File: config.mk
export PLATFORM = asap7
export DESIGN_NAME = core_sequencer_flat
export DESIGN_NICKNAME = d
export VERILOG_FILES = /design/src/rtl/rv32_pkg.sv /design/src/rtl/core_sequencer_if.sv /design/src/rtl/store_mask_gen.sv /design/src/rtl/core_sequencer.sv /design/src/flat_wrapper.sv
export SDC_FILE = /design/constraint.sdc
export NUM_CORES = 1
export LEC_CHECK = 0
export ABC_AREA = 1
export BUFFER_PORTS_ARGS = -buffer_cell BUFx4_ASAP7_75t_R
export CAP_MARGIN = 15
export CORE_ASPECT_RATIO = 0.6
export CORE_MARGIN = 1.5
export CORE_UTILIZATION = 56
export CORNER = TC
export CTS_BUF_LIST = BUFx16f_ASAP7_75t_R
export DETAILED_ROUTE_END_ITERATION = 12
export GPL_ROUTABILITY_DRIVEN = 0
export PLACE_DENSITY_LB_ADDON = 0.1
export SETUP_SLACK_MARGIN = 50.0
export SLEW_MARGIN = 20
export SYNTH_ARGS = -nofsm -noshare
export SYNTH_HDL_FRONTEND = slang
export SYNTH_SLANG_ARGS = --single-unit
File: constraint.sdc
# times in ps, capacitances in fF
create_clock -name clk -period 450 [get_ports clk]
set_input_delay 90 -clock clk [delete_from_list [all_inputs] [get_ports clk]]
set_output_delay 90 -clock clk [all_outputs]
set_load 0.5 [all_outputs]
File: src/rtl/rv32_pkg.sv
// Shared types and constants for the rv32 multi-cycle control sequencer.
package rv32_pkg;

    typedef enum logic [2:0] {
        S_FETCH,
        S_WAIT_INSTR,
        S_EXECUTE,
        S_LOAD,
        S_WAIT_LOAD,
        S_STORE,
        S_WAIT_STORE,
        S_HALT
    } seq_state_t;

    localparam logic [1:0]  WB_ALU = 2'd0;
    localparam logic [1:0]  WB_MEM = 2'd1;
    localparam logic [1:0]  WB_PC4 = 2'd2;

    localparam logic [31:0] NOP_INSTR          = 32'h0000_0013;
    localparam logic [31:0] RESET_ADDR_DEFAULT = 32'h0000_0000;

endpackage

File: src/rtl/core_sequencer_if.sv
// Memory bus between the sequencer (master) and the instruction/data memory (slave).
interface core_sequencer_if #(
    parameter int ADDR_WIDTH = 32
);
    logic [ADDR_WIDTH-1:0] mem_addr;
    logic                  mem_rstrb;
    logic [3:0]            mem_wmask;
    logic [31:0]           mem_rdata;
    logic                  mem_rbusy;
    logic                  mem_wbusy;

    modport master (
        output mem_addr, mem_rstrb, mem_wmask,
        input  mem_rdata, mem_rbusy, mem_wbusy
    );

    modport slave (
        input  mem_addr, mem_rstrb, mem_wmask,
        output mem_rdata, mem_rbusy, mem_wbusy
    );
endinterface

File: src/rtl/store_mask_gen.sv
// Byte write-enable generation for SB/SH/SW from func3[1:0] and the low address bits.
module store_mask_gen (
    input  logic [1:0] size,
    input  logic [1:0] addr,
    output logic [3:0] mask,
    output logic       misaligned
);

    always_comb begin
        mask       = 4'b0000;
        misaligned = 1'b0;
        case (size)
            2'd0: mask = 4'b0001 << addr;
            2'd1: begin
                mask       = addr[1] ? 4'b1100 : 4'b0011;
                misaligned = addr[0];
            end
            2'd2: begin
                mask       = 4'b1111;
                misaligned = |addr;
            end
            default: begin
                mask       = 4'b0000;
                misaligned = 1'b0;
            end
        endcase
    end

endmodule

File: src/rtl/core_sequencer.sv
// Multi-cycle fetch/execute/memory sequencer for the rv32 core; owns PC and instruction register.
// Optional macro RV32_MISALIGN_TRAP_EN: misaligned jump targets and stores halt with a sticky trap.
//
// state        | meaning
// -------------+-----------------------------------------------
// S_FETCH      | drive PC on the bus, pulse read strobe
// S_WAIT_INSTR | wait for instruction read, latch instr
// S_EXECUTE    | decoder valid; retire non-memory ops, update PC
// S_LOAD       | drive load address, pulse read strobe
// S_WAIT_LOAD  | wait for load data, write back, PC+4
// S_STORE      | drive store address and byte mask for one cycle
// S_WAIT_STORE | wait for write completion, PC+4
// S_HALT       | trapped; only reset leaves
module core_sequencer
    import rv32_pkg::*;
#(
    parameter int                    ADDR_WIDTH = 32,
    parameter logic [ADDR_WIDTH-1:0] RESET_ADDR = RESET_ADDR_DEFAULT[ADDR_WIDTH-1:0]
) (
    input  logic                  clk,
    input  logic                  rst,
    core_sequencer_if.master      bus,
    output logic [31:0]           instr,
    output logic [ADDR_WIDTH-1:0] pc,
    input  logic                  is_load,
    input  logic                  is_store,
    input  logic                  is_branch,
    input  logic                  is_jal,
    input  logic                  is_jalr,
    input  logic [2:0]            func3,
    input  logic                  dec_wb_en,
    input  logic                  take_branch,
    input  logic [31:0]           alu_out,
    input  logic [31:0]           imm,
    output logic                  write_back,
    output logic [1:0]            wb_sel,
    output logic                  trap
);

    seq_state_t            state_q, state_d;
    logic [ADDR_WIDTH-1:0] pc_q, pc_d;
    logic [31:0]           instr_q;

    logic [ADDR_WIDTH-1:0] pc_plus4, pc_plus_imm, jalr_tgt, raw_target;
    logic                  xfer_taken;
    logic [3:0]            st_mask;
    logic                  st_misaligned;

    logic                  rstrb_c, wb_c;
    logic [3:0]            wmask_c;
    logic                  trap_set;

    logic                  unused_func3;
    assign unused_func3 = func3[2];

    store_mask_gen u_store_mask_gen (
        .size       (func3[1:0]),
        .addr       (alu_out[1:0]),
        .mask       (st_mask),
        .misaligned (st_misaligned)
    );

    assign pc_plus4    = pc_q + ADDR_WIDTH'(4);
    assign pc_plus_imm = pc_q + imm[ADDR_WIDTH-1:0];
    assign jalr_tgt    = {alu_out[ADDR_WIDTH-1:1], 1'b0};
    assign xfer_taken  = is_jal | is_jalr | (is_branch & take_branch);
    assign raw_target  = is_jalr ? jalr_tgt : pc_plus_imm;

    always_comb begin
        state_d      = state_q;
        pc_d         = pc_q;
        rstrb_c      = 1'b0;
        wmask_c      = 4'b0000;
        wb_c         = 1'b0;
        wb_sel       = WB_ALU;
        bus.mem_addr = pc_q;
        trap_set     = 1'b0;
        case (state_q)
            S_FETCH: begin
                rstrb_c = 1'b1;
                state_d = S_WAIT_INSTR;
            end
            S_WAIT_INSTR: begin
                if (!bus.mem_rbusy) state_d = S_EXECUTE;
            end
            S_EXECUTE: begin
                if (is_load) begin
                    state_d = S_LOAD;
                end else if (is_store) begin
                    state_d = S_STORE;
                end else begin
                    if (is_jal || is_jalr) wb_sel = WB_PC4;
`ifdef RV32_MISALIGN_TRAP_EN
                    if (xfer_taken && raw_target[1]) begin
                        trap_set = 1'b1;
                        state_d  = S_HALT;
                    end else begin
                        wb_c    = dec_wb_en;
                        pc_d    = xfer_taken ? raw_target : pc_plus4;
                        state_d = S_FETCH;
                    end
`else
                    wb_c    = dec_wb_en;
                    pc_d    = xfer_taken ? (raw_target & ~ADDR_WIDTH'(3)) : pc_plus4;
                    state_d = S_FETCH;
`endif
                end
            end
            S_LOAD: begin
                bus.mem_addr = alu_out[ADDR_WIDTH-1:0];
                rstrb_c      = 1'b1;
                state_d      = S_WAIT_LOAD;
            end
            S_WAIT_LOAD: begin
                bus.mem_addr = alu_out[ADDR_WIDTH-1:0];
                wb_sel       = WB_MEM;
                if (!bus.mem_rbusy) begin
                    wb_c    = dec_wb_en;
                    pc_d    = pc_plus4;
                    state_d = S_FETCH;
                end
            end
            S_STORE: begin
                bus.mem_addr = alu_out[ADDR_WIDTH-1:0];
`ifdef RV32_MISALIGN_TRAP_EN
                if (st_misaligned) begin
                    trap_set = 1'b1;
                    state_d  = S_HALT;
                end else begin
                    wmask_c = st_mask;
                    state_d = S_WAIT_STORE;
                end
`else
                wmask_c = st_mask;
                state_d = S_WAIT_STORE;
`endif
            end
            S_WAIT_STORE: begin
                bus.mem_addr = alu_out[ADDR_WIDTH-1:0];
                if (!bus.mem_wbusy) begin
                    pc_d    = pc_plus4;
                    state_d = S_FETCH;
                end
            end
            S_HALT: begin
                state_d = S_HALT;
            end
            default: state_d = S_FETCH;
        endcase
    end

    always_ff @(posedge clk or posedge rst) begin
        if (rst) begin
            state_q <= S_FETCH;
            pc_q    <= RESET_ADDR;
            instr_q <= NOP_INSTR;
        end else begin
            state_q <= state_d;
            pc_q    <= pc_d;
            if (state_q == S_WAIT_INSTR && !bus.mem_rbusy) instr_q <= bus.mem_rdata;
        end
    end

`ifdef RV32_MISALIGN_TRAP_EN
    logic trap_q;
    always_ff @(posedge clk or posedge rst) begin
        if (rst)           trap_q <= 1'b0;
        else if (trap_set) trap_q <= 1'b1;
    end
    assign trap = trap_q;
`else
    logic unused_trap;
    assign unused_trap = trap_set | st_misaligned;
    assign trap        = 1'b0;
`endif

    // Reset gates the strobes so an abandoned transaction drops in the same cycle.
    assign bus.mem_rstrb = rstrb_c & ~rst;
    assign bus.mem_wmask = rst ? 4'b0000 : wmask_c;
    assign write_back    = wb_c & ~rst;
    assign pc            = pc_q;
    assign instr         = instr_q;

endmodule

File: src/flat_wrapper.sv
// flat-port wrapper written by rule: the top's interface ports become plain ports
module core_sequencer_flat import rv32_pkg::*;
#(
    parameter int                    ADDR_WIDTH = 32,
    parameter logic [ADDR_WIDTH-1:0] RESET_ADDR = RESET_ADDR_DEFAULT[ADDR_WIDTH-1:0]
)
  (clk, rst, instr, pc, is_load, is_store, is_branch, is_jal, is_jalr, func3, dec_wb_en, take_branch, alu_out, imm, write_back, wb_sel, trap, bus_mem_addr, bus_mem_rstrb, bus_mem_wmask, bus_mem_rdata, bus_mem_rbusy, bus_mem_wbusy);
  core_sequencer_if #(.ADDR_WIDTH(ADDR_WIDTH)) bus_i ();
  input  logic clk;
  input  logic rst;
  output logic [31:0] instr;
  output logic [ADDR_WIDTH-1:0] pc;
  input  logic is_load;
  input  logic is_store;
  input  logic is_branch;
  input  logic is_jal;
  input  logic is_jalr;
  input  logic [2:0] func3;
  input  logic dec_wb_en;
  input  logic take_branch;
  input  logic [31:0] alu_out;
  input  logic [31:0] imm;
  output logic write_back;
  output logic [1:0] wb_sel;
  output logic trap;
  output wire logic [$bits(bus_i.mem_addr)-1:0] bus_mem_addr;
  output wire logic [$bits(bus_i.mem_rstrb)-1:0] bus_mem_rstrb;
  output wire logic [$bits(bus_i.mem_wmask)-1:0] bus_mem_wmask;
  input wire logic [$bits(bus_i.mem_rdata)-1:0] bus_mem_rdata;
  input wire logic [$bits(bus_i.mem_rbusy)-1:0] bus_mem_rbusy;
  input wire logic [$bits(bus_i.mem_wbusy)-1:0] bus_mem_wbusy;
  assign bus_mem_addr = bus_i.mem_addr;
  assign bus_mem_rstrb = bus_i.mem_rstrb;
  assign bus_mem_wmask = bus_i.mem_wmask;
  assign bus_i.mem_rdata = bus_mem_rdata;
  assign bus_i.mem_rbusy = bus_mem_rbusy;
  assign bus_i.mem_wbusy = bus_mem_wbusy;
  core_sequencer #(.ADDR_WIDTH(ADDR_WIDTH), .RESET_ADDR(RESET_ADDR)) u_core (.clk(clk), .rst(rst), .bus(bus_i), .instr(instr), .pc(pc), .is_load(is_load), .is_store(is_store), .is_branch(is_branch), .is_jal(is_jal), .is_jalr(is_jalr), .func3(func3), .dec_wb_en(dec_wb_en), .take_branch(take_branch), .alu_out(alu_out), .imm(imm), .write_back(write_back), .wb_sel(wb_sel), .trap(trap));
endmodule
==> impl_metrics.toml, run 1 <==
[outcome]
status = "finished, final reports clean"

[drt]
highest_layer = "M6"
dr.first_iter.drc_count = 192
drc_errors = 0
routed-wl-m4_um = 639
ant_nets = 0
m3_length_um = 1220
num_vias = 9994
via_per_inst = 7.22
wl_m2_um = 1150
drt_pass1_iterations = 4
routedWlPerCell_um = 2.31
routed_wl_um = 3200

[die]
core_um2 = 201
dieArea_um2 = 306
fp.dieW_um = 21.6
io_pins = 215
chipHeight_um = 14.2
initial_utilization_pct = 57.9
core.rowCount = 40

[critical_path]
cp.arrival_ps = 324
start_kind = "flop"
crit_fanout = 21
crit_path_end_kind = "output pin"
path_class = "reg -> out"
timing.rr.start = "u_core.pc[6]"
ff2ff_setup_slack_ps = 75
reg2reg_to = "u_core.pc[25]"
reg2regPathDepth = 9
worstPathRequired_ps = 360

[finish]
diodes = 0
drive_above_1_share_pct = 32.2
final_cells = 1385
syn_to_final_growth_pct = 24.6
nNetsFinal = 1410
utilization_pct = 72.2
fillCellCount = 1160

[sta]
timing.slew.headroom_pct = 22.3
period_share_pct = 92.0
setup_viol = 0
finalCriticalPeriod_ps = 414
rsz0062_at_grt = "yes"
finalSetupTns_ps = 0
worst_pin_slew_ps = 249
fmax_mhz = 2420
worst_slack_ps = 36.1
finalHoldViolCount = 0
report.final.slew_viol_count = 0
clock_skew_ps = 4.03

[grt]
grt_pass1_wl_um = 4750
grt_pass1_vias = 8950
grt_max_degree = 66
track_usage_pct = 12.5
grt.overflow.total = 0

[pwr]
seqPwrFrac_pct = 17.6
power.internal_mw = 1.39
powerDensity_nw_per_um2 = 17600
p_clk_share_pct = 8.9
comb_power_share_pct = 73.5
swShare_pct = 45.6
switching_power_mw = 1.16
p_leak_nw = 110
peakVddDrop_mv = 6.70

[run]
cap_violations = 0

[clocking]
cts_buffers = 9
clock_sinks = 65
cts_tree = "done"
cts_buffer_depth = 2
clock_latency_ps = 50
cts.clk_slew.worst_paths_ps = 11
cts_hold_buf = 0
h-tree-depth = 3
clockRootBuffer = "BUFx16f"

[place]
place_worst_setup_slack_ps = 46.9
dp_hpwl_um = 2570
dp.cells = 1356
numPortBuffers = 208

[worst_hold_path]
hold_path_end = "u_core.instr[7]"
min-delay-start = "bus_mem_rdata[7]"
hold_path_depth = 2
hp-class = "in -> reg"

[logic_synthesis]
yosysWarnings = 1
ys_seq_elements = 65
synth.distinct_cells = 36
dominantRegCellSynth = "DFFASRHQNx1"
avgSynthCellArea_um2 = 0.110
yosysSeqAreaShare_pct = 21.2
synth_area_um2 = 116
synth_cells = 1054
ys_async_sr_fraction_pct = 100
cell usage in the layout (no fill, tap or decap), types with 9 or more instances in the layout:
| cell type | count |
|---|---|
| BUFx4 | 204 |
| INVx1 | 163 |
| NOR2x1 | 141 |
| NAND2x1 | 118 |
| AO21x1 | 107 |
| OAI21x1 | 93 |
| AOI21x1 | 83 |
| DFFASRHQNx1 | 65 |
| TIEHIx1 | 65 |
| XOR2x2 | 46 |
| OA21x2 | 41 |
| AND2x2 | 28 |
| XNOR2x2 | 23 |
| AND3x1 | 20 |
| BUFx3 | 15 |
| INVx2 | 13 |
| BUFx16f | 10 |
| BUFx6f | 9 |
per-layer routing:
metal  vias up  global-route usage [%]
M6           0                       0
M5           4                    4.08
M1        3738                       -
M7           -                       0
M2        5217                    30.6
M4         180                    7.96
M3         855                    19.5
state kept, by name, summed over array words and instances (netlist names):
name            cells
u_core.instr       32
u_core.pc          30
u_core.state_q      3
timing repair:
item,4_1_cts,5_1_grt
gates cloned,3,1
setup buffers,5,4
endpoints found under the setup margin,32,32
pin swaps,0,1
resized for setup,19,12
power groups by stage:
stage          clock network, mW  registers [mW]  logic (mW)
4_1_cts                    0.228           0.444        1.83
3_3_place_gp                   0           0.446        1.74
3_5_place_dp                   0           0.448        1.75
6_report                   0.226           0.448        1.87
2_1_floorplan                  0           0.351        1.43
5_1_grt                    0.234           0.455        1.96
layout make-up:
cell class / count / area [um2] / area share (%)
clock buffers: 9 / 2.89 / 1.99
clock inverters: 7 / 0.467 / 0.322
repair buffers: 233 / 24.8 / 17.1
flip-flops and latches: 65 / 24.6 / 17.0
inverters: 174 / 7.81 / 5.40
tie cells: 68 / 2.97 / 2.05
multi-input cells: 749 / 78.9 / 54.5
well taps: 80 / 2.33 / 1.61
critical path, cell delays in order, from the launching register on:
cell and delay, ps:
DFFASRHQNx1 64, INVx2 21, AND3x4 30, INVx2 6, OA211x2 44, BUFx6f 27
BUFx12f 24, OA21x2 27, BUFx4 25
logic make-up after synthesis:
logic type / synth area share [%]
simple gates: 26.9
flops: 21.2
other cells: 0.0753
xor+xnor: 9.83
compound gates: 30.8
buf+inv: 11.1
synthesized netlist by cell type (8+ instances only):
cell	number	share of area (%)
OA21x2	41	3.6
OAI21x1	93	9.3
XNOR2x2	23	3.2
AND3x1	21	1.6
NOR2x1	141	11
OR3x1	8	0.60
INVx1	165	6.2
BUFx2	47	2.9
DFFASRHQNx1	65	21
NAND2x1	122	9.2
XOR2x2	46	6.3
AND2x2	28	2.1
BUFx3	10	0.75
AOI21x1	83	8.3
AO21x1	108	8.1
stage by stage:
step / power, mW / cell area [um2] / hold slack, ps
after floorplan: 1.78 / 119 / 73.5
after global placement: 2.18 / 139 / 76.4
after detailed placement: 2.20 / 139 / 76.8
after CTS: 2.50 / 144 / 68.2
after global routing: 2.65 / 145 / 68.1
final: 2.55 / 145 / 69.3
worst max-delay path by stage:
stage	from	endpoint	slack (ps)	cells past startpoint
finish	u_core.state_q[0]	bus_mem_addr[2]	36	8
global route	u_core.state_q[0]	bus_mem_addr[30]	29	9
CTS	u_core.state_q[0]	bus_mem_addr[31]	37	9
detailed placement	u_core.state_q[0]	bus_mem_addr[18]	47	8
global placement	u_core.state_q[0]	bus_mem_addr[17]	49	8
floorplan	u_core.state_q[0]	bus_mem_addr[31]	71	8
No activity file was read; power rests on OpenSTA's default activity.
==> inputs of run 2 (changes only) <==
--- a/config.mk
+++ b/config.mk
@@ -15,7 +15,7 @@
 export CTS_BUF_LIST = BUFx16f_ASAP7_75t_R
 export DETAILED_ROUTE_END_ITERATION = 12
 export GPL_ROUTABILITY_DRIVEN = 0
-export PLACE_DENSITY_LB_ADDON = 0.1
+export PLACE_DENSITY = 0.93
 export SETUP_SLACK_MARGIN = 50.0
 export SLEW_MARGIN = 20
 export SYNTH_ARGS = -nofsm -noshare
==> impl_metrics.toml, run 2 (synthesis results as in run 1) <==
[clocking]
cts_buffers = 9
clock_latency_ps = 49
clockRootBuffer = "BUFx16f"
cts_tree = "done"
h-tree-depth = 3
clock_sinks = 65
cts.clk_slew.worst_paths_ps = 11
cts_hold_buf = 0
cts_buffer_depth = 2

[drt]
routed_wl_um = 3200
dr.first_iter.drc_count = 239
drt_pass1_iterations = 4
via_per_inst = 7.33
ant_nets = 0
routedWlPerCell_um = 2.32
num_vias = 10100
drc_errors = 0

[sta]
report.final.slew_viol_count = 0
rsz0062_at_grt = "yes"
finalCriticalPeriod_ps = 433
period_share_pct = 96.1
finalSetupTns_ps = 0
finalHoldViolCount = 0
fmax_mhz = 2310
setup_viol = 0
clock_skew_ps = 3.94
timing.hold.ws_ps = 62.5
worst_pin_slew_ps = 192
timing.slew.headroom_pct = 40.0

[finish]
diodes = 0
final-seq-area_um2 = 24.6
drive_above_1_share_pct = 32.8
syn_to_final_growth_pct = 24.9
final_common_cell = "BUFx4"
final_cell_mix = "BUFx4 (193), INVx1 (164), NOR2x1 (133), NAND2x1 (112), AO21x1 (107)"
multiInputGateArea_um2 = 79.6
nNetsFinal = 1405
final_cells = 1380
largest_register_ffs = 32
fillCellCount = 1010

[place]
numPortBuffers = 208
dp_hpwl_um = 2540
dp.cells = 1354

[die]
fp.dieW_um = 21.6
chipHeight_um = 14.2
dieArea_um2 = 306
io_pins = 215
core_um2 = 201
core.rowCount = 40
initial_utilization_pct = 57.9

[critical_path]
worstPathRequired_ps = 360
path_buf_inv = 4
crit_chain = "INVx2, AND3x1, INVx1, OA211x2, BUFx16f, NAND2x2, OA21x2, BUFx4"
critPathTopFamily = "buffers and inverters"
start_kind = "flop"
path_class = "reg -> out"
crit_path_end_kind = "output pin"
crit_fanout = 31
slowest_delay_ps = 64
cp_slowest_cell = "DFFASRHQNx1"
cp.arrival_ps = 343

[grt]
grt_max_degree = 54
grt_pass1_wl_um = 4820
track_usage_pct = 12.5
grt.overflow.total = 0
grt_pass1_vias = 9199

[pwr]
powerDensity_nw_per_um2 = 17600
p_leak_nw = 110
p_total_mw = 2.55
peakVddDrop_mv = 7.68

[outcome]
status = "finished, final reports clean"

[run]
cap_violations = 0

[worst_hold_path]
hp-class = "in -> async"
==> run 2: final cells by class <==
class                      instances  share of cell area (%)
timing repair buffer             228                    16.8
sequential                        65                    17.0
tap                               80                    1.61
tie                               68                    2.05
multi-input combinational        749                    54.9
clock inverter                     7                   0.322
inverter                         174                    5.38
clock buffer                       9                    1.99
==> run 2: through the flow <==
stage / setup WS (ps) / utilization, % / instance area [um2]
finish: 17.4 / 72.3 / 145
global route: 13.3 / 72.3 / 145
CTS: 36.0 / 71.8 / 144
detailed placement: 39.7 / 69.1 / 139
global placement: 44.7 / 69.1 / 139
floorplan: 70.8 / - / 119
==> run 2: routing by layer <==
layer	up-vias	track usage [%]	routed length [um]
M3	951	21.8	1320
M7	-	0	2
M4	192	6.61	641
M1	3730	-	-
M6	2	0	0
M5	6	3.31	156
M2	5240	29.8	1070
==> run 2: worst register-to-register path, stage delays in order, from the launching register on <==
cell and delay, ps:
DFFASRHQNx1 89, NOR2x1 39, NAND2x1 37, NOR3x2 34, NAND3x2 47, INVx2 33, AO21x1 30, NAND2x1 13
OAI21x1 16, OAI21x1 17
==> run 2: timing repair <==
action | CTS | global route
setup buffers | 6 | 0
resized for setup | 26 | 26
pin swaps | 0 | 3
setup endpoints to repair | 32 | 32
gates cloned | 3 | 1
==> run 2: where the power goes <==
part           total, mW  switching, mW  internal, mW
clock              0.226         0.0839         0.142
sequential         0.450          0.148         0.302
combinational       1.88          0.943         0.934
==> run 2: path summary, 6_finish.rpt <==
kind / start / endpoint / slack [ps] / cells past startpoint
hold / removal: rst / u_core.state_q[1] / 62 / 2
setup / recovery: u_core.state_q[0] / bus_mem_addr[28] / 17 / 8
setup reg to reg: u_core.pc[7] / u_core.pc[31] / 74 / 9
min in group clk: bus_mem_rdata[4] / u_core.instr[4] / 70 / 2
max in group asynchronous: rst / u_core.pc[27] / 256 / 3
hold reg to reg: u_core.instr[2] / u_core.instr[2] / 78 / 2
==> inputs of run 3 (changes only) <==
--- a/config.mk
+++ b/config.mk
@@ -5,17 +5,17 @@
 export SDC_FILE = /design/constraint.sdc
 export NUM_CORES = 1
 export LEC_CHECK = 0
-export ABC_AREA = 1
+export ABC_AREA = 0
 export BUFFER_PORTS_ARGS = -buffer_cell BUFx4_ASAP7_75t_R
 export CAP_MARGIN = 15
 export CORE_ASPECT_RATIO = 0.6
 export CORE_MARGIN = 1.5
-export CORE_UTILIZATION = 56
+export CORE_UTILIZATION = 55
 export CORNER = TC
 export CTS_BUF_LIST = BUFx16f_ASAP7_75t_R
 export DETAILED_ROUTE_END_ITERATION = 12
 export GPL_ROUTABILITY_DRIVEN = 0
-export PLACE_DENSITY = 0.93
+export PLACE_DENSITY = 0.94
 export SETUP_SLACK_MARGIN = 50.0
 export SLEW_MARGIN = 20
 export SYNTH_ARGS = -nofsm -noshare
==> impl_metrics.toml, run 3 <==
[logic_synthesis]
synth-simple-area-share_pct = 22.2
synth_xor_area_share_pct = 8.78
ys_async_sr_fraction_pct = 100
synth_comb_area_leader = "compound AO/OA/AOI/OAI gates"
yosysWarnings = 1
synthAdderAreaFrac_pct = 1.73
synth.distinct_cells = 39
ys_seq_elements = 65
yosys.area.top_type = "DFFASRHQNx1"
synth_cells = 833
synth_top_area_share_pct = 25.0
netlist_top_cells_area = "DFFASRHQNx1 (25%), AO21x1 (11%), OA21x2 (6.9%), XNOR2x2 (6.3%), AND2x2 (4.5%)"
synth.most_common_cell = "AO21x1"
avgSynthCellArea_um2 = 0.118
yosysSeqAreaShare_pct = 25.0
synth-compound-area-share_pct = 34.0
synth_area_um2 = 98.7
yosys-top-cells-count = "AO21x1 (128), INVx1 (88), OA21x2 (67)"
dominantRegCellSynth = "DFFASRHQNx1"

[critical_path]
crit_path_end_kind = "flop"
reg2reg_to = "u_core.pc[30]"
crit_chain = "OR5x1, OR4x1, OR5x1, OR3x1, OR3x1, OR2x2, AO21x1, NAND2x1, OA211x2"
path_class = "reg -> reg"
slowest_delay_ps = 62
ff2ff_setup_slack_ps = 46
path_buf_inv = 0
reg2regPathDepth = 9
start_kind = "flop"
cp.arrival_ps = 432
crit_fanout = 3
crit_path_end = "u_core.pc[30]"
critPathTopFamily = "simple AND/OR/NAND/NOR gates"
worstPathRequired_ps = 477
crit_cells = 9
timing.rr.start = "u_core.pc[2]"
startpoint = "u_core.pc[2]"
cp_slowest_cell = "DFFASRHQNx1"

[clocking]
clockRootBuffer = "BUFx16f"
cts_buffers = 9
clock_latency_ps = 47
cts.clk_slew.worst_paths_ps = 11
cts_hold_buf = 0
cts_buffer_depth = 2
clock_sinks = 65
h-tree-depth = 3
cts_tree = "done"

[grt]
grt_pass1_wl_um = 4430
track_usage_pct = 12.7
grt_pass1_vias = 8150
grt_max_degree = 63
grt.overflow.total = 0

[sta]
fmax_mhz = 2470
clock_skew_ps = 3.63
timing.slew.headroom_pct = 59.1
finalSetupTns_ps = 0
finalHoldViolCount = 0
period_share_pct = 89.9
worst_slack_ps = 45.5
finalCriticalPeriod_ps = 404
rsz0062_at_grt = "yes"
worst_pin_slew_ps = 131
report.final.slew_viol_count = 0
setup_viol = 0

[drt]
drc_errors = 0
routed_wl_um = 2940
via_per_inst = 7.94
routed-wl-m4_um = 607
wl_m2_um = 998
routedWlPerCell_um = 2.48
m3_length_um = 1210
drt_pass1_iterations = 6
dr.first_iter.drc_count = 339
num_vias = 9418
ant_nets = 0

[pwr]
peakVddDrop_mv = 6.03
p_total_mw = 2.22
p_leak_nw = 104
powerDensity_nw_per_um2 = 17200

[finish]
syn_to_final_growth_pct = 30.3
nNetsFinal = 1218
largest_register_ffs = 32
drive_above_1_share_pct = 47.2
finish.instance_area_um2 = 129
final_cell_mix = "BUFx4 (208), AO21x1 (128), INVx1 (84), OA21x2 (67)"
final_common_cell = "BUFx4"
diodes = 0

[die]
core_um2 = 173
initial_utilization_pct = 57.2
core.rowCount = 37
chipHeight_um = 13.4
io_pins = 215
fp.dieW_um = 20.3
dieArea_um2 = 271

[place]
place_worst_setup_slack_ps = 23.6
place_area_um2 = 124
numPortBuffers = 208
dp_hpwl_um = 2320

[run]
cap_violations = 0

[outcome]
status = "finished, final reports clean"

[worst_hold_path]
hp-class = "in -> reg"
==> run 3: worst register-to-register path: stages, from the launching register on <==
cell	delay, ps
DFFASRHQNx1	62
OR5x1	54
OR4x1	46
OR5x1	53
OR3x1	40
OR3x1	38
OR2x2	29
AO21x1	24
NAND2x1	11
OA211x2	28
==> run 3: area by class of cell <==
type | instances | area (um2)
clock buffers | 9 | 2.89
clock inverters | 6 | 0.423
fillers | 855 | 44.1
inverters | 89 | 3.97
multi-input cells | 620 | 65.9
flip-flops and latches | 65 | 24.6
well taps | 74 | 2.16
tie cells | 68 | 2.97
repair buffers | 255 | 25.6
==> run 3: how the worst min path moves through the flow <==
stage,start,to,slack [ps],cells after the start
after floorplan,u_core.pc[6],u_core.pc[6],69,1
after global placement,u_core.pc[5],u_core.pc[5],76,2
after detailed placement,u_core.pc[17],u_core.pc[17],77,2
after CTS,bus_mem_rdata[17],u_core.instr[17],72,2
after global routing,bus_mem_rdata[17],u_core.instr[17],72,2
final,bus_mem_rdata[17],u_core.instr[17],74,2
==> run 3: cells by family after synthesis <==
| family | after synthesis |
|---|---|
| XOR/XNOR | 54 |
| flip-flops | 65 |
| AO/OA/AOI/OAI | 311 |
| buffers and inverters | 146 |
| adder cells (fa/ha/maj) | 13 |
| AND/OR/NAND/NOR | 242 |
| other | 2 |
==> run 3: routing by layer <==
metal | share of wire (%) | vias up | track usage, %
M1 | - | 3408 | -
M2 | 34 | 4814 | 31.1
M3 | 41 | 1031 | 21.7
M4 | 21 | 163 | 6.91
M5 | 4.2 | 2 | 2.98
M6 | 0 | 0 | 0
M7 | 0 | - | 0
==> run 3: power breakdown <==
part / total [mW] / switching [mW] / leakage [nW] / internal [mW]
registers: 0.373 / 0.0664 / 11.9 / 0.306
clock network: 0.224 / 0.0831 / 5.04 / 0.141
logic: 1.62 / 0.726 / 87.3 / 0.892
total: 2.22 / 0.876 / 104 / 1.34
==> run 3: stage by stage <==
| stage | hold slack (ps) | instances | utilization, % |
|---|---|---|---|
| floorplan | 68.5 | 899 | - |
| global placement | 76.0 | 1160 | 71.9 |
| CTS | 72.4 | 1181 | 74.1 |
| detailed placement | 76.8 | 1160 | 71.9 |
| finish | 73.9 | 1186 | 74.5 |
| global route | 72.1 | 1186 | 74.5 |
==> run 3: what timing repair did <==
action | 4_1_cts | 5_1_grt
setup endpoints to repair | 36 | 21
setup buffers | 6 | 5
resized for setup | 4 | 5
pin swaps | 1 | 3
